The PDK used here is IHP SG13G2 with a modified .lib file: the timing, capacitance and power values were changed, while the .lef, .gds and wire RC files are unchanged. All results below are for the modified .lib, and differ from what the original PDK gives.

**src/rtl/dac_spi_pkg.sv**
```systemverilog
// Shared types and default configuration for the dac_spi SPI master.
package dac_spi_pkg;

    localparam int unsigned WORD_W_DEF  = 16;
    localparam int unsigned CLK_DIV_DEF = 4;
    localparam int unsigned CS_GAP_DEF  = 2;

    typedef enum logic [2:0] {
        StIdle,
        StSetup,
        StShift,
        StHold,
        StGap
    } state_e;

endpackage

```
**src/rtl/sclk_tick.sv**
```systemverilog
// Half-period timebase: one-cycle tick every CLK_DIV cycles while enabled.
module sclk_tick
    import dac_spi_pkg::*;
#(
    parameter int unsigned CLK_DIV = CLK_DIV_DEF
) (
    input  logic clock,
    input  logic reset,
    input  logic enable,
    output logic tick
);

    localparam int unsigned CW = $clog2(CLK_DIV + 1);
    localparam logic [CW-1:0] CntLast = CW'(CLK_DIV - 1);

    logic [CW-1:0] cnt_q, cnt_d;

    assign tick = enable && (cnt_q == CntLast);

    always_comb begin
        cnt_d = cnt_q;
        if (!enable || tick) begin
            cnt_d = '0;
        end else begin
            cnt_d = cnt_q + 1'b1;
        end
    end

    always_ff @(posedge clock or posedge reset) begin
        if (reset) begin
            cnt_q <= '0;
        end else begin
            cnt_q <= cnt_d;
        end
    end

endmodule

```
**src/rtl/dac_spi.sv**
```systemverilog
// SPI mode-0 master for a DAC: one word per frame, MSB first, framed by active-low CS.
// Define DAC_SPI_LDAC_EN to add the active-low LDAC load strobe after each frame.
module dac_spi
    import dac_spi_pkg::*;
#(
    parameter int unsigned WORD_W  = WORD_W_DEF,
    parameter int unsigned CLK_DIV = CLK_DIV_DEF,
    parameter int unsigned CS_GAP  = CS_GAP_DEF
) (
    input  logic              clock,
    input  logic              reset,
    input  logic [WORD_W-1:0] data_in,
    input  logic              valid,
    output logic              ready,
    output logic              cs,
    output logic              sclk,
    output logic              mosi,
    output logic              done
`ifdef DAC_SPI_LDAC_EN
    ,
    output logic              ldac
`endif
);

    localparam int unsigned BCW = $clog2(WORD_W + 1);
    localparam int unsigned GCW = $clog2(CS_GAP + 1);
    localparam logic [BCW-1:0] BitLast   = BCW'(WORD_W);
    localparam logic [GCW-1:0] GapLast   = GCW'(CS_GAP);
    localparam logic [GCW-1:0] GapLastM1 = GCW'(CS_GAP - 1);

    state_e            state_q, state_d;
    logic [WORD_W-1:0] shreg_q, shreg_d;
    logic [BCW-1:0]    bit_cnt_q, bit_cnt_d;
    logic [GCW-1:0]    gap_cnt_q, gap_cnt_d;
    logic              sclk_q, sclk_d;
    logic              done_q, done_d;
    logic              run_q;
    logic              tick;
    logic              tick_en;
    logic              in_frame;
    logic              ldac_idle;

    // The DONE cycle sits ahead of the gap count, so the timebase restarts after it.
    assign tick_en = (state_q != StIdle) && !done_q;

    sclk_tick #(
        .CLK_DIV(CLK_DIV)
    ) u_sclk_tick (
        .clock (clock),
        .reset (reset),
        .enable(tick_en),
        .tick  (tick)
    );

    assign in_frame = (state_q == StSetup) || (state_q == StShift) || (state_q == StHold);
    assign cs       = !in_frame;
    assign sclk     = sclk_q;
    assign mosi     = in_frame && shreg_q[WORD_W-1];
    assign ready    = run_q && (state_q == StIdle);
    assign done     = done_q;

    always_comb begin
        state_d   = state_q;
        shreg_d   = shreg_q;
        bit_cnt_d = bit_cnt_q;
        gap_cnt_d = gap_cnt_q;
        sclk_d    = sclk_q;
        done_d    = 1'b0;
        unique case (state_q)
            StIdle: begin
                bit_cnt_d = '0;
                gap_cnt_d = '0;
                if (valid && ready) begin
                    shreg_d = data_in;
                    state_d = StSetup;
                end
            end
            StSetup: begin
                if (tick) begin
                    sclk_d  = 1'b1;
                    state_d = StShift;
                end
            end
            StShift: begin
                // Each bit is a high half then a low half; shift on the falling edge.
                if (tick) begin
                    if (sclk_q) begin
                        sclk_d    = 1'b0;
                        shreg_d   = {shreg_q[WORD_W-2:0], 1'b0};
                        bit_cnt_d = bit_cnt_q + 1'b1;
                    end else if (bit_cnt_q == BitLast) begin
                        state_d = StHold;
                    end else begin
                        sclk_d = 1'b1;
                    end
                end
            end
            StHold: begin
                if (tick) begin
                    state_d = StGap;
                    done_d  = 1'b1;
                end
            end
            StGap: begin
                if (tick && (gap_cnt_q != GapLast)) begin
                    gap_cnt_d = gap_cnt_q + 1'b1;
                end
                if (((gap_cnt_q == GapLast) || (tick && (gap_cnt_q == GapLastM1))) && ldac_idle) begin
                    state_d = StIdle;
                end
            end
            default: state_d = StIdle;
        endcase
    end

    always_ff @(posedge clock or posedge reset) begin
        if (reset) begin
            state_q   <= StIdle;
            shreg_q   <= '0;
            bit_cnt_q <= '0;
            gap_cnt_q <= '0;
            sclk_q    <= 1'b0;
            done_q    <= 1'b0;
            run_q     <= 1'b0;
        end else begin
            state_q   <= state_d;
            shreg_q   <= shreg_d;
            bit_cnt_q <= bit_cnt_d;
            gap_cnt_q <= gap_cnt_d;
            sclk_q    <= sclk_d;
            done_q    <= done_d;
            run_q     <= 1'b1;
        end
    end

`ifdef DAC_SPI_LDAC_EN
    localparam int unsigned CDW = $clog2(CLK_DIV + 1);
    localparam logic [CDW-1:0] LdacLast = CDW'(CLK_DIV - 1);

    logic           ldac_q, ldac_d;
    logic [CDW-1:0] ldac_cnt_q, ldac_cnt_d;

    assign ldac      = ldac_q;
    assign ldac_idle = ldac_q && !done_q;

    always_comb begin
        ldac_d     = ldac_q;
        ldac_cnt_d = ldac_cnt_q;
        if (done_q) begin
            ldac_d     = 1'b0;
            ldac_cnt_d = '0;
        end else if (!ldac_q) begin
            if (ldac_cnt_q == LdacLast) begin
                ldac_d     = 1'b1;
                ldac_cnt_d = '0;
            end else begin
                ldac_cnt_d = ldac_cnt_q + 1'b1;
            end
        end
    end

    always_ff @(posedge clock or posedge reset) begin
        if (reset) begin
            ldac_q     <= 1'b1;
            ldac_cnt_q <= '0;
        end else begin
            ldac_q     <= ldac_d;
            ldac_cnt_q <= ldac_cnt_d;
        end
    end
`else
    assign ldac_idle = 1'b1;
`endif

endmodule
```
**config.mk**
```make
export PLATFORM = ihp-sg13g2
export DESIGN_NAME = dac_spi
export DESIGN_NICKNAME = d
export VERILOG_FILES = /design/src/rtl/dac_spi_pkg.sv /design/src/rtl/sclk_tick.sv /design/src/rtl/dac_spi.sv
export SDC_FILE = /design/constraint.sdc
export NUM_CORES = 1
export LEC_CHECK = 0
export BUFFER_PORTS_ARGS = -buffer_cell sg13g2_buf_1
export CORE_MARGIN = 22
export CORE_UTILIZATION = 40
export CTS_CLUSTER_DIAMETER = 80
export DETAILED_ROUTE_END_ITERATION = 12
export LIB_FILES = /design/modified/sg13g2_stdcell_typ_1p20V_25C.lib
export PLACE_DENSITY = 0.62
export SLEW_MARGIN = 20
export SYNTH_ARGS = -nofsm -noshare
export SYNTH_HDL_FRONTEND = slang
export SYNTH_HIERARCHICAL = 1
export SYNTH_SLANG_ARGS = --single-unit
```
**constraint.sdc**
```tcl
create_clock -name clock -period 2.2 [get_ports clock]
set_input_delay 0 -clock clock [delete_from_list [all_inputs] [get_ports clock]]
set_output_delay 0 -clock clock [all_outputs]
set_load 0.01 [all_outputs]
```
**ihp-sg13g2_excerpts/config.mk**
```make
# Some lines of ihp-sg13g2/config.mk
# The design's config.mk overrides what is set with ?=.
export DONT_USE_CELLS += \
sg13g2_lgcp_1 \
sg13g2_sighold \
sg13g2_slgcp_1 \
sg13g2_dfrbp_2
export MIN_ROUTING_LAYER    ?= Metal2
export MAX_ROUTING_LAYER    ?= Metal5
```
**ihp-sg13g2_excerpts/tech.lef**
```lef
# Some lines of ihp-sg13g2/lef/sg13g2_tech.lef
LAYER Metal1
  TYPE ROUTING ;
  DIRECTION HORIZONTAL ;
  PITCH 0.42 ;
  WIDTH 0.16 ;
END Metal1
LAYER Metal2
  TYPE ROUTING ;
  DIRECTION VERTICAL ;
  PITCH 0.48 ;
  WIDTH 0.20 ;
END Metal2
LAYER Metal3
  TYPE ROUTING ;
  DIRECTION HORIZONTAL ;
  PITCH 0.42 ;
  WIDTH 0.20 ;
END Metal3
LAYER Metal4
  TYPE ROUTING ;
  DIRECTION VERTICAL ;
  PITCH 0.48 ;
  WIDTH 0.20 ;
END Metal4
LAYER Metal5
  TYPE ROUTING ;
  DIRECTION HORIZONTAL ;
  PITCH 0.42 ;
  WIDTH 0.20 ;
END Metal5
# Some lines of ihp-sg13g2/lef/sg13g2_stdcell.lef
SITE CoreSite
  CLASS CORE ;
  SIZE 0.48 BY 3.78 ;
END CoreSite
```
**ihp-sg13g2_excerpts/setRC.tcl**
```tcl
# Some lines of ihp-sg13g2/setRC.tcl
# Resistance in kohm and capacitance in pF, per um of wire. Final timing uses extracted values instead.
set_layer_rc -layer Metal2 -resistance 2.53519E-03 -capacitance 1.69121E-04
set_layer_rc -layer Metal3 -resistance 1.54329E-03 -capacitance 1.82832E-04
set_layer_rc -layer Metal4 -resistance 6.31424E-04 -capacitance 1.66454E-04
set_layer_rc -layer Metal5 -resistance 6.84051E-04 -capacitance 8.57431E-05
set_wire_rc -signal -resistance 2.07259E-03 -capacitance 1.73072E-04
set_wire_rc -clock -resistance 2.48603E-03 -capacitance 1.44812E-04
```
**ihp-sg13g2_excerpts/modified/cells.lib**
```liberty
/* Modified .lib (not the original IHP SG13G2 values) */
/* An excerpt, not the whole library; the values are the modified ones that the flow read. Cells:
   for some kinds of gate, the type with the most total area after synthesis of the first run. Some
   cells of the worst setup path after layout of the first run are included. Delay tables are given
   for some arcs of that path, cut to the rows and columns near its slews and loads. Of an arc's
   conditions, only those that set its delay on the path are kept. The other tables are samples, cut
   to their first index points. Other cells, attributes and tables are omitted. */
/* /design/modified/sg13g2_stdcell_typ_1p20V_25C.lib (modified) */
library (sg13g2_stdcell_typ_1p20V_25C) {
  delay_model : table_lookup;
  capacitive_load_unit (1,pf);
  leakage_power_unit : "1pW";
  time_unit : "1ns";
  voltage_unit : "1V";
  input_threshold_pct_fall : 50;
  input_threshold_pct_rise : 50;
  nom_voltage : 1.2;
  output_threshold_pct_fall : 50;
  output_threshold_pct_rise : 50;
  slew_lower_threshold_pct_fall : 20;
  slew_lower_threshold_pct_rise : 20;
  slew_upper_threshold_pct_fall : 80;
  slew_upper_threshold_pct_rise : 80;
  power_lut_template (POWER_7x7ds1) {
    variable_1 : input_transition_time;
    variable_2 : total_output_net_capacitance;
  }
  lu_table_template (TIMING_DELAY_7x7ds1) {
    variable_1 : input_net_transition;
    variable_2 : total_output_net_capacitance;
  }
  power_lut_template (passive_POWER_7x1ds1) {
    variable_1 : input_transition_time;
  }
  cell (sg13g2_a21o_1) {
    area : 12.7008;
    cell_leakage_power : 324.507;
    pin (X) {
      direction : "output";
      function : "((A1*A2)+B1)";
    }
    pin (A1) {
      direction : "input";
      capacitance : 0.00309804;
      rise_capacitance : 0.00308938;
      fall_capacitance : 0.00310672;
    }
    pin (A2) {
      direction : "input";
      capacitance : 0.00320037;
      rise_capacitance : 0.00325058;
      fall_capacitance : 0.00315014;
    }
    pin (B1) {
      direction : "input";
      capacitance : 0.00300006;
      rise_capacitance : 0.00307339;
      fall_capacitance : 0.00292673;
    }
  }
  cell (sg13g2_a21o_2) {
    area : 14.5152;
    pin (X) {
      direction : "output";
      function : "((A1*A2)+B1)";
      timing () {
        related_pin : "A2";
        timing_sense : positive_unate;
        timing_type : combinational;
        when : "!B1";
        cell_fall (TIMING_DELAY_7x7ds1) {
          index_1 ("0.0186, 0.0966");
          index_2 ("0.001, 0.0468");
          values ( \
            "0.174704, 0.282295", \
            "0.219266, 0.326939" \
          );
        }
      }
    }
    pin (A1) {
      direction : "input";
      capacitance : 0.00330455;
      rise_capacitance : 0.00326569;
      fall_capacitance : 0.00334343;
    }
    pin (A2) {
      direction : "input";
      capacitance : 0.00329731;
      rise_capacitance : 0.00332817;
      fall_capacitance : 0.00326645;
    }
    pin (B1) {
      direction : "input";
      capacitance : 0.00313332;
      rise_capacitance : 0.00318661;
      fall_capacitance : 0.00308004;
    }
  }
  cell (sg13g2_and3_1) {
    area : 12.7008;
    cell_leakage_power : 346.122;
    pin (X) {
      direction : "output";
      function : "(A*B*C)";
      timing () {
        related_pin : "A";
        timing_sense : positive_unate;
        timing_type : combinational;
        cell_rise (TIMING_DELAY_7x7ds1) {
          index_1 ("0.0186, 0.0966, 0.174");
          index_2 ("0.001, 0.0234");
          values ( \
            "0.0979914, 0.180404", \
            "0.132653, 0.215622", \
            "0.157885, 0.242527" \
          );
        }
      }
    }
    pin (A) {
      direction : "input";
      capacitance : 0.00261179;
      rise_capacitance : 0.00260446;
      fall_capacitance : 0.00261911;
    }
    pin (B) {
      direction : "input";
      capacitance : 0.00258984;
      rise_capacitance : 0.00263323;
      fall_capacitance : 0.00254646;
    }
    pin (C) {
      direction : "input";
      capacitance : 0.00259815;
      rise_capacitance : 0.00265391;
      fall_capacitance : 0.0025424;
    }
  }
  cell (sg13g2_buf_1) {
    area : 7.2576;
    pin (X) {
      direction : "output";
      function : "A";
      timing () {
        related_pin : "A";
        timing_sense : positive_unate;
        timing_type : combinational;
        cell_fall (TIMING_DELAY_7x7ds1) {
          index_1 ("0.0966, 0.174");
          index_2 ("0.039, 0.0648");
          values ( \
            "0.182398, 0.241561", \
            "0.204478, 0.263798" \
          );
        }
      }
    }
    pin (A) {
      direction : "input";
      capacitance : 0.00185598;
      rise_capacitance : 0.00188004;
      fall_capacitance : 0.00183192;
    }
  }
  cell (sg13g2_buf_16) {
    area : 45.36;
    cell_leakage_power : 2369.02;
    pin (X) {
      direction : "output";
      function : "A";
    }
    pin (A) {
      direction : "input";
      capacitance : 0.0139809;
      rise_capacitance : 0.0142154;
      fall_capacitance : 0.0137465;
    }
  }
  cell (sg13g2_dfrbpq_1) {
    area : 48.9888;
    cell_leakage_power : 872.982;
    pin (Q) {
      direction : "output";
      function : "IQ";
      timing () {
        related_pin : "CLK";
        timing_sense : non_unate;
        timing_type : rising_edge;
        cell_rise (TIMING_DELAY_7x7ds1) {
          index_1 ("0.0186, 0.0966");
          index_2 ("0.0234, 0.039");
          values ( \
            "0.217125, 0.259575", \
            "0.254508, 0.297071" \
          );
        }
      }
    }
    pin (CLK) {
      direction : "input";
      capacitance : 0.00229883;
      rise_capacitance : 0.00246456;
      fall_capacitance : 0.00210549;
      internal_power () {
        rise_power (passive_POWER_7x1ds1) {
          index_1 ("0.0186, 0.0966");
          values ( \
            "0.0110468, 0.0106605" \
          );
        }
      }
    }
    pin (D) {
      direction : "input";
      capacitance : 0.00117828;
      rise_capacitance : 0.00116991;
      fall_capacitance : 0.00118667;
    }
    pin (RESET_B) {
      direction : "input";
      capacitance : 0.00422193;
      rise_capacitance : 0.00423017;
      fall_capacitance : 0.00421506;
    }
    ff (IQ,IQN) {
      clear : "RESET_B'";
      clocked_on : "CLK";
      next_state : "D";
    }
  }
  cell (sg13g2_inv_1) {
    area : 5.4432;
    cell_leakage_power : 73.0837;
    pin (Y) {
      direction : "output";
      function : "!(A)";
      timing () {
        related_pin : "A";
        timing_sense : negative_unate;
        timing_type : combinational;
        cell_fall (TIMING_DELAY_7x7ds1) {
          index_1 ("0.0186, 0.0966, 0.174");
          index_2 ("0.001, 0.0234");
          values ( \
            "0.0228664, 0.0829704", \
            "0.0456368, 0.135527", \
            "0.0579678, 0.174679" \
          );
        }
      }
    }
    pin (A) {
      direction : "input";
      capacitance : 0.00249468;
      rise_capacitance : 0.0025397;
      fall_capacitance : 0.00244967;
    }
  }
  cell (sg13g2_mux2_1) {
    area : 18.144;
    cell_leakage_power : 502.532;
    pin (X) {
      direction : "output";
      function : "(!S*A0)+(S*A1)";
      timing () {
        related_pin : "S";
        timing_sense : negative_unate;
        timing_type : combinational;
        when : "(A0 * !A1)";
        cell_rise (TIMING_DELAY_7x7ds1) {
          index_1 ("0.0186, 0.0966, 0.174");
          index_2 ("0.001, 0.0234");
          values ( \
            "0.0866715, 0.138603", \
            "0.111647, 0.163657", \
            "0.12718, 0.17917" \
          );
        }
      }
      internal_power () {
        related_pin : "S";
        rise_power (POWER_7x7ds1) {
          index_1 ("0.0186, 0.0966, 0.174");
          index_2 ("0.001, 0.0234");
          values ( \
            "0.00989368, 0.0103085", \
            "0.00979412, 0.0101879", \
            "0.00976011, 0.0100768" \
          );
        }
      }
    }
    pin (A0) {
      direction : "input";
      capacitance : 0.00216883;
      rise_capacitance : 0.00220195;
      fall_capacitance : 0.0021357;
    }
    pin (A1) {
      direction : "input";
      capacitance : 0.00225;
      rise_capacitance : 0.00228298;
      fall_capacitance : 0.00221701;
    }
    pin (S) {
      direction : "input";
      capacitance : 0.00393924;
      rise_capacitance : 0.00397534;
      fall_capacitance : 0.00390314;
    }
  }
  cell (sg13g2_nand2_1) {
    area : 7.2576;
    cell_leakage_power : 181.178;
    pin (Y) {
      direction : "output";
      function : "!(A*B)";
    }
    pin (A) {
      direction : "input";
      capacitance : 0.00271277;
      rise_capacitance : 0.00275198;
      fall_capacitance : 0.00267357;
    }
    pin (B) {
      direction : "input";
      capacitance : 0.00279943;
      rise_capacitance : 0.00291027;
      fall_capacitance : 0.00268859;
    }
  }
  cell (sg13g2_nand2_2) {
    area : 10.8864;
    pin (Y) {
      direction : "output";
      function : "!(A*B)";
      timing () {
        related_pin : "B";
        timing_sense : negative_unate;
        timing_type : combinational;
        cell_fall (TIMING_DELAY_7x7ds1) {
          index_1 ("0.0966, 0.174");
          index_2 ("0.001, 0.0468");
          values ( \
            "0.0642382, 0.190571", \
            "0.0792135, 0.225907" \
          );
        }
      }
    }
    pin (A) {
      direction : "input";
      capacitance : 0.00525612;
      rise_capacitance : 0.00534317;
      fall_capacitance : 0.00516909;
    }
    pin (B) {
      direction : "input";
      capacitance : 0.00537034;
      rise_capacitance : 0.00559517;
      fall_capacitance : 0.00514551;
    }
  }
  cell (sg13g2_nor2_1) {
    area : 7.2576;
    cell_leakage_power : 172.481;
    pin (Y) {
      direction : "output";
      function : "!(A+B)";
    }
    pin (A) {
      direction : "input";
      capacitance : 0.00255417;
      rise_capacitance : 0.00253023;
      fall_capacitance : 0.00257811;
    }
    pin (B) {
      direction : "input";
      capacitance : 0.00245201;
      rise_capacitance : 0.00251393;
      fall_capacitance : 0.00239009;
    }
  }
  cell (sg13g2_nor2_2) {
    area : 10.8864;
    pin (Y) {
      direction : "output";
      function : "!(A+B)";
      timing () {
        related_pin : "B";
        timing_sense : negative_unate;
        timing_type : combinational;
        cell_fall (TIMING_DELAY_7x7ds1) {
          index_1 ("0.0186, 0.0966, 0.174");
          index_2 ("0.0234, 0.039");
          values ( \
            "0.0447538, 0.0611516", \
            "0.0818268, 0.102874", \
            "0.106092, 0.133014" \
          );
        }
      }
    }
    pin (A) {
      direction : "input";
      capacitance : 0.00487479;
      rise_capacitance : 0.00483638;
      fall_capacitance : 0.00491319;
    }
    pin (B) {
      direction : "input";
      capacitance : 0.00470763;
      rise_capacitance : 0.00483094;
      fall_capacitance : 0.00458431;
    }
  }
  cell (sg13g2_o21ai_1) {
    area : 9.072;
    cell_leakage_power : 177.296;
    pin (Y) {
      direction : "output";
      function : "!((A1+A2)*B1)";
      timing () {
        related_pin : "A1";
        timing_sense : negative_unate;
        timing_type : combinational;
        cell_rise (TIMING_DELAY_7x7ds1) {
          index_1 ("0.0186, 0.0966");
          index_2 ("0.001, 0.0234");
          values ( \
            "0.0748625, 0.250462", \
            "0.10679, 0.286756" \
          );
        }
      }
      internal_power () {
        related_pin : "B1";
        rise_power (POWER_7x7ds1) {
          index_1 ("0.0186, 0.0966");
          index_2 ("0.001, 0.0234");
          values ( \
            "0.00234755, 0.00305944", \
            "0.00213496, 0.00273227" \
          );
        }
      }
    }
    pin (A1) {
      direction : "input";
      capacitance : 0.00380985;
      rise_capacitance : 0.00391452;
      fall_capacitance : 0.00370518;
    }
    pin (A2) {
      direction : "input";
      capacitance : 0.00377488;
      rise_capacitance : 0.00398612;
      fall_capacitance : 0.00356364;
    }
    pin (B1) {
      direction : "input";
      capacitance : 0.00362688;
      rise_capacitance : 0.00372857;
      fall_capacitance : 0.00352519;
    }
  }
  cell (sg13g2_or2_1) {
    area : 9.072;
    cell_leakage_power : 135.576;
    pin (X) {
      direction : "output";
      function : "(A+B)";
      timing () {
        related_pin : "B";
        timing_sense : positive_unate;
        timing_type : combinational;
        cell_rise (TIMING_DELAY_7x7ds1) {
          index_1 ("0.0966, 0.174");
          index_2 ("0.001, 0.0234");
          values ( \
            "0.0803191, 0.141999", \
            "0.100247, 0.162711" \
          );
        }
      }
    }
    pin (A) {
      direction : "input";
      capacitance : 0.00244406;
      rise_capacitance : 0.00243471;
      fall_capacitance : 0.00245341;
    }
    pin (B) {
      direction : "input";
      capacitance : 0.00227415;
      rise_capacitance : 0.00232547;
      fall_capacitance : 0.00222282;
    }
  }
  cell (sg13g2_tiehi) {
    area : 7.2576;
    cell_leakage_power : 100.454;
    pin (L_HI) {
      direction : "output";
      function : "1";
    }
  }
  cell (sg13g2_xnor2_1) {
    area : 14.5152;
    cell_leakage_power : 223.982;
    pin (Y) {
      direction : "output";
      function : "!(A^B)";
      timing () {
        related_pin : "A";
        timing_sense : non_unate;
        timing_type : combinational;
        cell_rise (TIMING_DELAY_7x7ds1) {
          index_1 ("0.0186, 0.0966, 0.174");
          index_2 ("0.001, 0.0234, 0.039");
          values ( \
            "0.0516763, 0.177094, 0.26253", \
            "0.0778409, 0.207654, 0.293435", \
            "0.0940948, 0.234049, 0.320571" \
          );
        }
      }
    }
    pin (A) {
      direction : "input";
      capacitance : 0.00539692;
      rise_capacitance : 0.00542878;
      fall_capacitance : 0.00536506;
    }
    pin (B) {
      direction : "input";
      capacitance : 0.00488478;
      rise_capacitance : 0.00490523;
      fall_capacitance : 0.00486433;
    }
  }
}
```
(results with the modified .lib)
== Cells and area after synthesis of the first run, for the excerpt's cell types ==
{| class="wikitable"
|+ Instances and area
! library cell !! count !! area (sq um)
|-
| dfrbpq_1 || 32 || 1567.6
|-
| mux2_1 || 34 || 616.9
|-
| o21ai_1 || 8 || 72.6
|-
| nor2_1 || 9 || 65.3
|-
| nand2_1 || 8 || 58.1
|-
| inv_1 || 9 || 49.0
|-
| buf_16 || 1 || 45.4
|-
| a21o_1 || 3 || 38.1
|-
| or2_1 || 4 || 36.3
|-
| xnor2_1 || 2 || 29.0
|-
| and3_1 || 2 || 25.4
|-
| nand2_2 || 2 || 21.8
|-
| a21o_2 || 1 || 14.5
|-
| nor2_2 || 1 || 10.9
|-
| buf_1 || 1 || 7.3
|-
| tiehi || 1 || 7.3
|-
| types not in the excerpt (12) || 26 || 279.4
|-
| all cells || 144 || 2944.7
|}

== Slew, load and delay along the final worst setup path of the first run ==
With extracted wires. A load is pins plus wire; the timer also models wire resistance, so a delay can differ from the table's value at that load.

* Path kind: reg2reg
* Clock arrival at the launching flip-flop: 0.2152 ns

{| class="wikitable"
|+ Arcs
! library cell !! timing arc !! transitions !! input wire delay (ns) !! input transition (ns) !! load capacitance (pF) !! arc delay (ns)
|-
| dfrbpq_1 || CLK -> Q || rise -> rise || 0.0000 || 0.0364 || 0.0271 || 0.2357
|-
| or2_1 || B -> X || rise -> rise || 0.0001 || 0.1135 || 0.0226 || 0.1441
|-
| nor2_2 || B -> Y || rise -> fall || 0.0002 || 0.0920 || 0.0322 || 0.0911
|-
| nor2_1 || B -> Y || fall -> rise || 0.0005 || 0.0736 || 0.0074 || 0.0865
|-
| inv_1 || A -> Y || rise -> fall || 0.0000 || 0.0796 || 0.0098 || 0.0733
|-
| nor3_1 || A -> Y || fall -> rise || 0.0000 || 0.0534 || 0.0096 || 0.1552
|-
| nand2_2 || B -> Y || rise -> fall || 0.0001 || 0.1453 || 0.0118 || 0.1064
|-
| a21o_2 || A2 -> X || fall -> fall || 0.0001 || 0.0659 || 0.0240 || 0.2556
|-
| a21o_1 || B1 -> X || fall -> fall || 0.0003 || 0.0850 || 0.0277 || 0.2676
|-
| buf_1 || A -> X || fall -> fall || 0.0003 || 0.1355 || 0.0440 || 0.2047
|-
| mux2_1 || S -> X || fall -> rise || 0.0006 || 0.1458 || 0.0042 || 0.1289
|}

* Arrival time: 1.9666 ns
* Required time: 2.3041 ns
* Setup slack: 0.3375 ns

(results with the modified .lib)
==> results of run 1 <==
==> state kept, by name, summed over array words and instances (netlist names) <==
signal             cells
shreg_q               16
bit_cnt_q              5
state_q                3
u_sclk_tick/cnt_q      3
gap_cnt_q              2
done                   1
run_q                  1
sclk                   1
==> synthesized netlist by cell type (all sizes together) <==
cell	number
a21o	4
a21oi	3
a221oi	1
a22oi	1
and2	2
and3	2
buf	6
dfrbpq	32
inv	9
mux2	34
nand2	10
nand3b	1
nand4	2
nor2	10
nor2b	3
nor3	7
nor4	2
o21ai	8
or2	4
tiehi	1
xnor2	2
==> logic make-up after synthesis <==
kind of cell / Yosys count
compound gates: 17
simple gates: 43
buf+inv: 15
mux: 34
xor+xnor: 2
other cells: 1
flops: 32
==> critical path: cells and delay by family, from the launching register on <==
family          cells  cell delay (ps)
mux                 1              130
simple gates        5              590
buf+inv             2              270
flops               1              240
compound gates      2              530
==> per-layer routing <==
layer / up-vias / part of all wire / global-route usage / wire length (um)
Metal1: 601 / - / - / -
Metal3: 24 / 0.46 / 0.0662 / 2110
Metal2: 509 / 0.51 / 0.0977 / 2350
Metal5: - / 0 / 0 / 0
Metal4: 0 / 0.025 / 0.000544 / 115
==> repair_timing <==
action                                 4_1_cts  5_1_grt
hold buffers                                 0        6
endpoints found under the hold margin        0        6
setup endpoints to repair                    0        0
==> layout make-up <==
type	instances	area, um^2
clock buffer	9	131
fill	419	3820
inverter	9	49.0
multi-input combinational	96	1210
sequential	32	1570
tie	1	7.26
timing repair buffer	37	323
==> cells in the final DEF, fill, tap and decap left out, types with 3 or more instances in the layout <==
| cell type | n |
|---|---|
| nor2b_1 | 3 |
| mux2_1 | 34 |
| nor3_1 | 7 |
| nor2_1 | 9 |
| or2_1 | 4 |
| nand2_1 | 8 |
| buf_1 | 31 |
| buf_4 | 9 |
| dfrbpq_1 | 32 |
| dlygate4sd3_1 | 6 |
| a21oi_1 | 3 |
| a21o_1 | 3 |
| o21ai_1 | 8 |
| inv_1 | 9 |
==> final timing paths <==
path                                              start                              to  cells past startpoint
worst min-delay path                        data_in[14]         shreg_q[14]$_DFFE_PP0P_                      3
worst max-delay path             state_q[0]$_DFFE_PP0P_          shreg_q[8]$_DFFE_PP0P_                     10
min in group asynchronous                         reset  u_sclk_tick/cnt_q[0]$_DFF_PP0_                      2
worst min register to register  shreg_q[13]$_DFFE_PP0P_         shreg_q[13]$_DFFE_PP0P_                      1
worst max register to register   state_q[0]$_DFFE_PP0P_          shreg_q[8]$_DFFE_PP0P_                     10
max in group asynchronous                         reset          shreg_q[3]$_DFFE_PP0P_                      3
==> where the power goes <==
part	internal, mW	switching (mW)
Sequential	0.776	0.000290
Clock	0.249	0.116
Combinational	0.0190	0.00958
Total	1.04	0.126
==> through the flow <==
stage	setup slack [ps]	power (mW)	cell area, um^2	utilization	hold WS [ps]
final	337	1.17	3280	0.462	16.1
after detailed placement	359	0.804	3060	0.430	229
after global placement	430	0.804	3060	0.430	226
after CTS	340	1.17	3190	0.448	1.75
after floorplan	559	0.790	2940	-	167
after global routing	172	1.21	3280	0.462	2.54
==> summary.md, run 1 <==
| Metric | Value |
|---|---|
| Status | complete, no violations |
| Slowest stage delay, CP | 270 ps |
| Unrepaired setup endpoints after global routing | false |
| Slowest CP cell | a21o_1 |
| Worst slew pin tran | 228 ps |
| Sequential area share after synthesis | 0.532 |
| Synthesized instance count | 144 |
| Share of the synthesized area in the top cell type | 0.532 |
| Crit path kind | flip-flop to flip-flop |
| Vias per cell | 6.16 |
| Critical path arrival | 1970 ps |
| First-pass GRT wire length | 7410 um |
| Largest net degree at the start of global routing | 9 |
| Vias in the first global route | 1179 |
| Leakage power | 443 nW |
| Initial DRC Count | 63 |
| Hold Fails Final Rpt | 0 |
| Gpl congestion | 0.504 |
| Worst hold path type | primary input to flip-flop |
| Tap cell count | 0 |
| Via Count | 1134 |
| Post-synthesis mux area share | 0.209 |
| Tcrit/Tclk final | 0.847 |
| HPWL after DPL | 3430 um |
| Clk_skew | 4.44 ps |
| Crit path cell chain | or2_1 -> nor2_2 -> nor2_1 -> inv_1 -> nor3_1 -> nand2_2 -> a21o_2 -> a21o_1 -> buf_1 -> mux2_1 |
| Yosys Warn Count | 4 |
| Die Y | 130 um |
| Row count | 22 |
| Post-CTS setup buffers | 0 |
| Total GRT Usage | 0.0402 |
| Syn Std Cell Area | 0.00294 mm^2 |
| Port Buf Inserts | 23 |
| Pwr/cell area | 356 mW/mm^2 |
| Max-fanout violation count | 0 |
| Clock Sink Count | 32 |
| Max-slew violations | 0 |
| DR DRC count | 0 |
| Final setup viols | 0 |
| Worst R2R Setup Slack | 340 ps |
| Worst skew pair latency | 220 ps |
| H-Tree Depth | 3 |
| Global route total overflow | 0 |
| Rel. slew slack | 0.909 |
| I/O pins | 24 |
| CTS tree | done |
| Worst EP required | 2300 ps |
| Area of the core | 0.00711 mm^2 |
| Avg Inst Size Synth | 20.4 um^2 |
| Largest family of logic cells by synthesized area | multiplexers |
| Total wire length | 4570 um |
| Drt first pass iters | 4 |
| Startpoint type of the worst setup path | flip-flop |
| CP endpoint kind | flip-flop |
| DR WL/cell | 24.8 um |
| Post-CTS Resized | 0 |
| Unique masters post-synth | 28 |
| Clock transition at path regs | 40 ps |
| CP max FO | 8 |
| Layout overhead on the synthesized area | 11.5% |
| Placed insts | 169 |
| Xor-xnor portion of the synthesized cell area | 0.00986 |
| Share of cells above drive strength 1 | 0.0707 |
| Fin cells | 184 |
| CTS buffer count | 9 |
| Die width | 130 um |
| Maximum root-to-sink buffer count | 2 |
| Clock root cell | buf_4 |
| Antenna Nets Post-Route | 0 |
| Yosys top cell by area | dfrbpq_1 |
| N_diodes | 0 |
| Max-Cap Viols | 0 |
| Nets@finish | 205 |
| Synthesized net count | 163 |
| Compound-Gate Fraction of Synth Area | 0.0604 |
| Setup TNS | 0 ps |
| Initial antenna violation count | 0 |
| Worst-case vdd ir drop | 1.52 mV |
| Initial Util | 0.414 |
| Number of synthesized register bits | 32 |
| Simple-gate portion of the synthesized area | 0.130 |
| Max Fclk | 0.537 GHz |
| Die area | 0.0168 mm^2 |
| Top post-synthesis cells by area | dfrbpq_1, mux2_1, o21ai_1 |
| Minimum clock period | 1860 ps |
(Power assumes the default switching activity.)
==> run 2: changes to the inputs <==
--- a/config.mk
+++ b/config.mk
@@ -11,7 +11,7 @@
 export CTS_CLUSTER_DIAMETER = 80
 export DETAILED_ROUTE_END_ITERATION = 12
 export LIB_FILES = /design/modified/sg13g2_stdcell_typ_1p20V_25C.lib
-export PLACE_DENSITY = 0.62
+export PLACE_DENSITY = 0.64
 export SLEW_MARGIN = 20
 export SYNTH_ARGS = -nofsm -noshare
 export SYNTH_HDL_FRONTEND = slang
==> constraint.sdc (replaced) <==
create_clock -name clock -period 1.7 [get_ports clock]
set_input_delay 0 -clock clock [delete_from_list [all_inputs] [get_ports clock]]
set_output_delay 0 -clock clock [all_outputs]
set_load 0.01 [all_outputs]
(results with the modified .lib)
==> summary.md, run 2 (synthesis results as in run 1) <==
| Metric | Value |
|---|---|
| Pwr/cell area | 450 mW/mm^2 |
| Clock root cell | buf_4 |
| DR WL/cell | 22.7 um |
| CTS buffer count | 9 |
| Rel. slew slack | 0.923 |
| I/O pins | 24 |
| Max Fclk | 0.669 GHz |
| Max-Cap Viols | 0 |
| Global route total overflow | 0 |
| Port Buf Inserts | 23 |
| Vias per cell | 5.82 |
| Final setup viols | 0 |
| Worst hold stages | 3 |
| Worst hold slack | 14.4 ps |
| Setup TNS | 0 ps |
| Status | complete, no violations |
| Register with the most flip-flops | shreg_q |
| Max reg flops | 16 |
| Slowest stage delay, CP | 220 ps |
| Layout overhead on the synthesized area | 14.3% |
| Critical path arrival | 1590 ps |
| N_diodes | 0 |
| Max-slew violations | 0 |
| Worst R2R Setup Slack | 210 ps |
| Worst EP required | 1800 ps |
| Maximum root-to-sink buffer count | 2 |
| First-pass GRT wire length | 7120 um |
| Largest net degree at the start of global routing | 9 |
| Clk_skew | 4.40 ps |
| Worst skew pair latency | 210 ps |
| Max-fanout violation count | 0 |
| Tap cell count | 0 |
| Die area | 0.0168 mm^2 |
| Worst slew pin tran | 194 ps |
| Initial antenna violation count | 0 |
| Vias in the first global route | 1181 |
| CP startpoint | state_q[2]$_DFFE_PP0P_ |
| End of the worst register-to-register path | bit_cnt_q[1]$_DFFE_PP0P_ |
| Worst-case vdd ir drop | 3.14 mV |
| Initial DRC Count | 83 |
| Worst hold path type | primary input to flip-flop |
| Total GRT Usage | 0.0390 |
| Clock Sink Count | 32 |
| Tcrit/Tclk final | 0.879 |
| Startpoint type of the worst setup path | flip-flop |
| Unrepaired setup endpoints after global routing | false |
| Gpl congestion | 0.497 |
| WP depth | 10 |
| Core Util, Final | 0.474 |
| Minimum clock period | 1490 ps |
| Die Y | 130 um |
| CP max FO | 6 |
| Reg-to-Reg Start | state_q[2]$_DFFE_PP0P_ |
| Total wire length | 4350 um |
| HPWL after DPL | 3390 um |
| Critical Path Sink | bit_cnt_q[1]$_DFFE_PP0P_ |
| Initial Util | 0.414 |
| CTS tree | done |
| FF-to-FF path depth | 10 |
| Clock transition at path regs | 40 ps |
| WP buf/inv | 2 |
| Via Count | 1112 |
| Biggest regs | shreg_q: 16 flops, bit_cnt_q: 5 flops |
| Crit path kind | flip-flop to flip-flop |
| Commonest non-fill, non-tap cell in the layout | mux2_1 |
| Area of the core | 0.00711 mm^2 |
| H-Tree Depth | 3 |
| Die width | 130 um |
| Leakage power | 439 nW |
| Commonest non-fill, non-tap cells in the layout | mux2_1, buf_1, dfrbpq_1, buf_4 |
| Slowest CP cell | dfrbpq_1 |
| Hold Fails Final Rpt | 0 |
| Nets@finish | 212 |
| DR DRC count | 0 |
| Row count | 22 |
| Crit path cell chain | or2_2 -> nor2_2 -> nor2_1 -> inv_1 -> nor3_1 -> nand2_2 -> a21o_2 -> buf_1 -> nor4_1 -> a21o_1 |
| Drt first pass iters | 4 |
| Antenna Nets Post-Route | 0 |
| CP endpoint kind | flip-flop |
| Share of cells above drive strength 1 | 0.0890 |
| Critical path's top delay family | simple AND/OR/NAND/NOR gates |
## run 2: cell count changes in the layout (fill, tap and decap cells not counted)
cell,change
buf_1,+2
dlygate4sd3_1,+2
buf_4,+1
or2_1,-1
or2_2,+1
buf_2,+2
## run 2: worst min path at each step
stage / to / slack (ps) / from
final: shreg_q[12]$_DFFE_PP0P_ / 10 / data_in[12]
after global routing: shreg_q[11]$_DFFE_PP0P_ / 0.6 / data_in[11]
after CTS: shreg_q[10]$_DFFE_PP0P_ / 0.6 / data_in[10]
after detailed placement: shreg_q[8]$_DFFE_PP0P_ / 230 / data_in[8]
after global placement: shreg_q[10]$_DFFE_PP0P_ / 230 / data_in[10]
after floorplan: u_sclk_tick/cnt_q[0]$_DFF_PP0_ / 170 / reset
## run 2: cell type report
| class | instances | area (um^2) |
|---|---|---|
| fillers | 403 | 3740 |
| flip-flops and latches | 32 | 1570 |
| multi-input cells | 96 | 1210 |
| repair buffers | 44 | 403 |
| clock buffers | 9 | 131 |
| inverters | 9 | 49.0 |
| tie cells | 1 | 7.26 |
## run 2: per-stage QoR
| stage | instances | instance area, um^2 | power, mW | setup WS (ps) |
|---|---|---|---|---|
| floorplan | 144 | 2940 | 1.02 | 59.0 |
| global placement | 173 | 3080 | 1.04 | 111 |
| detailed placement | 173 | 3080 | 1.04 | 58.8 |
| CTS | 183 | 3230 | 1.51 | 32.8 |
| global route | 191 | 3370 | 1.56 | 20.2 |
| finish | 191 | 3370 | 1.51 | 206 |
## run 2: worst register-to-register path: stages, from the launching register on
cell and delay [ps]:
dfrbpq_1 220, or2_2 130, nor2_2 30, nor2_1 70, inv_1 70, nor3_1 150
nand2_2 110, a21o_2 200, buf_1 110, nor4_1 150, a21o_1 150
## run 2: per-layer routing
layer   wire, um  up-vias  global-route usage
Metal5         0        -                   0
Metal3      1900       21              0.0597
Metal1         -      620                   -
Metal4       126        0             0.00109
Metal2      2320      471               0.100
## run 2: what timing repair did
| item | 4_1_cts | 5_1_grt |
|---|---|---|
| hold buffers | 1 | 7 |
| setup endpoints to repair | 0 | 16 |
| gates resized for setup | 0 | 5 |
| setup buffers | 0 | 1 |
| hold endpoints to repair | 1 | 7 |
## run 2: report_power, final
group          total [mW]  internal (mW)  switching, mW
Combinational      0.0418         0.0293         0.0125
Sequential           1.01           1.01       0.000255
Clock               0.466          0.321          0.144
Total                1.51           1.36          0.157
==> run 3: changes to the inputs <==
--- a/config.mk
+++ b/config.mk
@@ -15,5 +15,4 @@
 export SLEW_MARGIN = 20
 export SYNTH_ARGS = -nofsm -noshare
 export SYNTH_HDL_FRONTEND = slang
-export SYNTH_HIERARCHICAL = 1
 export SYNTH_SLANG_ARGS = --single-unit
(results with the modified .lib)
==> summary.md, run 3 <==
| Metric | Value |
|---|---|
| Tap cell count | 0 |
| Layout overhead on the synthesized area | 12.3% |
| GRT Metal3 Usage | 0.0607 |
| Unique masters post-synth | 32 |
| Max-slew violations | 0 |
| Clock root cell | buf_4 |
| Drt first pass iters | 7 |
| Max reg flops | 16 |
| Die Y | 132 um |
| Ys flop type | dfrbpq_1 |
| CP max FO | 7 |
| Share of the synthesized area in the top cell type | 0.507 |
| Worst skew pair latency | 210 ps |
| Max Fclk | 0.733 GHz |
| H-Tree Depth | 3 |
| DR DRC count | 0 |
| Unrepaired setup endpoints after global routing | false |
| Yosys Warn Count | 1 |
| Leakage power | 482 nW |
| Post-CTS Resized | 0 |
| Total GRT Usage | 0.0429 |
| Global route total overflow | 0 |
| Commonest cells in the netlist | dfrbpq_1, mux2_1, nand2_1 |
| Die width | 132 um |
| Setup TNS | 0 ps |
| Fillers | 458 |
| Area of the core | 0.00764 mm^2 |
| Clk_skew | 3.48 ps |
| Gpl congestion | 0.472 |
| Max-Cap Viols | 0 |
| Commonest non-fill, non-tap cells in the layout | buf_1, mux2_1, dfrbpq_1, nand2_1, buf_4 |
| CP endpoint kind | flip-flop |
| Metal4 usage | 0 |
| GR peak layer | Metal2 |
| Biggest regs | shreg_q: 16 flops, bit_cnt_q: 5 flops |
| HPWL after DPL | 3950 um |
| Top post-synthesis cells by area | dfrbpq_1, mux2_1, nand2_1 |
| Nets@finish | 223 |
| Syn Std Cell Area | 0.00309 mm^2 |
| Rel. slew slack | 0.883 |
| Total wire length | 5130 um |
| Maximum root-to-sink buffer count | 2 |
| Worst EP required | 1760 ps |
| Critical path arrival | 1430 ps |
| FF-to-FF path depth | 5 |
| Vias in the first global route | 1316 |
| Worst hold stages | 3 |
| Largest net degree at the start of global routing | 9 |
| I/O pins | 24 |
| Startpoint type of the worst setup path | flip-flop |
| Share of cells above drive strength 1 | 0.0644 |
| Area post-placement | 0.00326 mm^2 |
| Number of synthesized register bits | 32 |
| CTS buffer count | 9 |
| Yosys top cell by area | dfrbpq_1 |
| Crit path cell chain | nand3b_1 -> nor3_2 -> buf_1 -> nand3_1 -> a221oi_1 |
| Row count | 23 |
| Vias per cell | 6.22 |
| Crit path kind | flip-flop to flip-flop |
| Final setup viols | 0 |
| N_diodes | 0 |
| Commonest non-fill, non-tap cell in the layout | buf_1 |
| Antenna Nets Post-Route | 0 |
| End of the worst register-to-register path | state_q[0]$_DFFE_PP0P_ |
| Pwr/cell area | 436 mW/mm^2 |
| Clock Sink Count | 32 |
| Sequential area share after synthesis | 0.507 |
| Register with the most flip-flops | shreg_q |
| Port Buf Inserts | 23 |
| Clock transition at path regs | 40 ps |
| Hold path endpoint | shreg_q[2]$_DFFE_PP0P_ |
| Slowest stage delay, CP | 290 ps |
| GRT Metal2 Usage | 0.118 |
| DR WL/cell | 25.4 um |
| Hold Fails Final Rpt | 0 |
| Slowest CP cell | nand3b_1 |
| Critical path's top delay family | simple AND/OR/NAND/NOR gates |
| Synthesized instance count | 159 |
| CTS tree | done |
| Die area | 0.0174 mm^2 |
| Reg-to-Reg Start | u_sclk_tick.cnt_q[0]$_DFF_PP0_ |
| Worst R2R Setup Slack | 330 ps |
| Initial DRC Count | 93 |
| Fin area | 0.00347 mm^2 |
| Status | complete, no violations |
| Minimum clock period | 1370 ps |
| Tcrit/Tclk final | 0.803 |
| Worst-case vdd ir drop | 5.63 mV |
| Initial Util | 0.405 |
| WP buf/inv | 1 |
| Worst slew pin tran | 294 ps |
| Initial antenna violation count | 0 |
| Avg Inst Size Synth | 19.5 um^2 |
| Max-fanout violation count | 0 |
| Min-delay src | data_in[2] |
| Worst hold path type | primary input to flip-flop |
| Via Count | 1256 |
| First-pass GRT wire length | 8050 um |
| Synthesized net count | 178 |
-- run 3: changes by cell type after synthesis, sizes merged, moves of 2 or more --
cell / change
and2: +3
buf: +3
inv: -2
nand2: +2
nand3: +5
nand3b: +4
nor2: -5
nor3: +2
nor4: +2
o21ai: -4
or3: +2
-- run 3: area by class of cell --
cell class | instances | area (um^2) | share of cell area
Sequential cell | 32 | 1570 | 0.451
Multi-Input combinational cell | 110 | 1370 | 0.395
Timing Repair Buffer | 43 | 357 | 0.103
Clock buffer | 9 | 131 | 0.0376
Inverter | 7 | 38.1 | 0.0110
Tie cell | 1 | 7.26 | 0.00209
-- run 3: cells by family after synthesis --
logic type	Yosys count	synth area share
AO/OA/AOI/OAI	13	0.0463
AND/OR/NAND/NOR	62	0.194
multiplexers	33	0.194
flip-flops	32	0.507
other	1	0.00235
buffers and inverters	16	0.0469
XOR/XNOR	2	0.00938
-- run 3: worst max-delay path by stage --
stage	startpoint	endpoint	slack, ps	depth (start not counted)
floorplan	u_sclk_tick.cnt_q[0]$_DFF_PP0_	state_q[0]$_DFFE_PP0P_	680	5
global placement	u_sclk_tick.cnt_q[0]$_DFF_PP0_	state_q[0]$_DFFE_PP0P_	440	5
detailed placement	u_sclk_tick.cnt_q[0]$_DFF_PP0_	state_q[0]$_DFFE_PP0P_	320	5
CTS	u_sclk_tick.cnt_q[0]$_DFF_PP0_	state_q[0]$_DFFE_PP0P_	340	5
global route	u_sclk_tick.cnt_q[0]$_DFF_PP0_	state_q[0]$_DFFE_PP0P_	180	5
finish	u_sclk_tick.cnt_q[0]$_DFF_PP0_	state_q[0]$_DFFE_PP0P_	330	5
-- run 3: what timing repair did --
item / 4_1_cts / 5_1_grt
endpoints found under the hold margin: 0 / 5
hold buffers: 0 / 5
setup buffers: 0 / 0
-- run 3: per-layer routing --
| metal | up-vias | wire [um] |
|---|---|---|
| Metal5 | - | 49 |
| Metal4 | 4 | 114 |
| Metal3 | 23 | 2140 |
| Metal2 | 560 | 2830 |
| Metal1 | 669 | - |
-- run 3: power breakdown --
part,switching [mW],internal (mW),total (mW)
Sequential,0.000377,1.00,1.01
Combinational,0.0124,0.0236,0.0360
Clock,0.150,0.322,0.472
Total,0.163,1.35,1.51
-- run 3: worst reg2reg max path: stages (launching register included) --
cell	delay (ps)
dfrbpq_1	210
nand3b_1	290
nor3_2	210
buf_1	190
nand3_1	130
a221oi_1	190
-- run 3: stage by stage --
step                 util  instances  hold slack (ps)  setup slack [ps]  power, mW
finish              0.455        202             23.8               335       1.51
global placement    0.427        188              229               445       1.04
global route        0.455        202             1.44               180       1.56
detailed placement  0.427        188              229               317       1.04
CTS                 0.444        197             2.18               335       1.51
floorplan               -        159              161               681       1.02
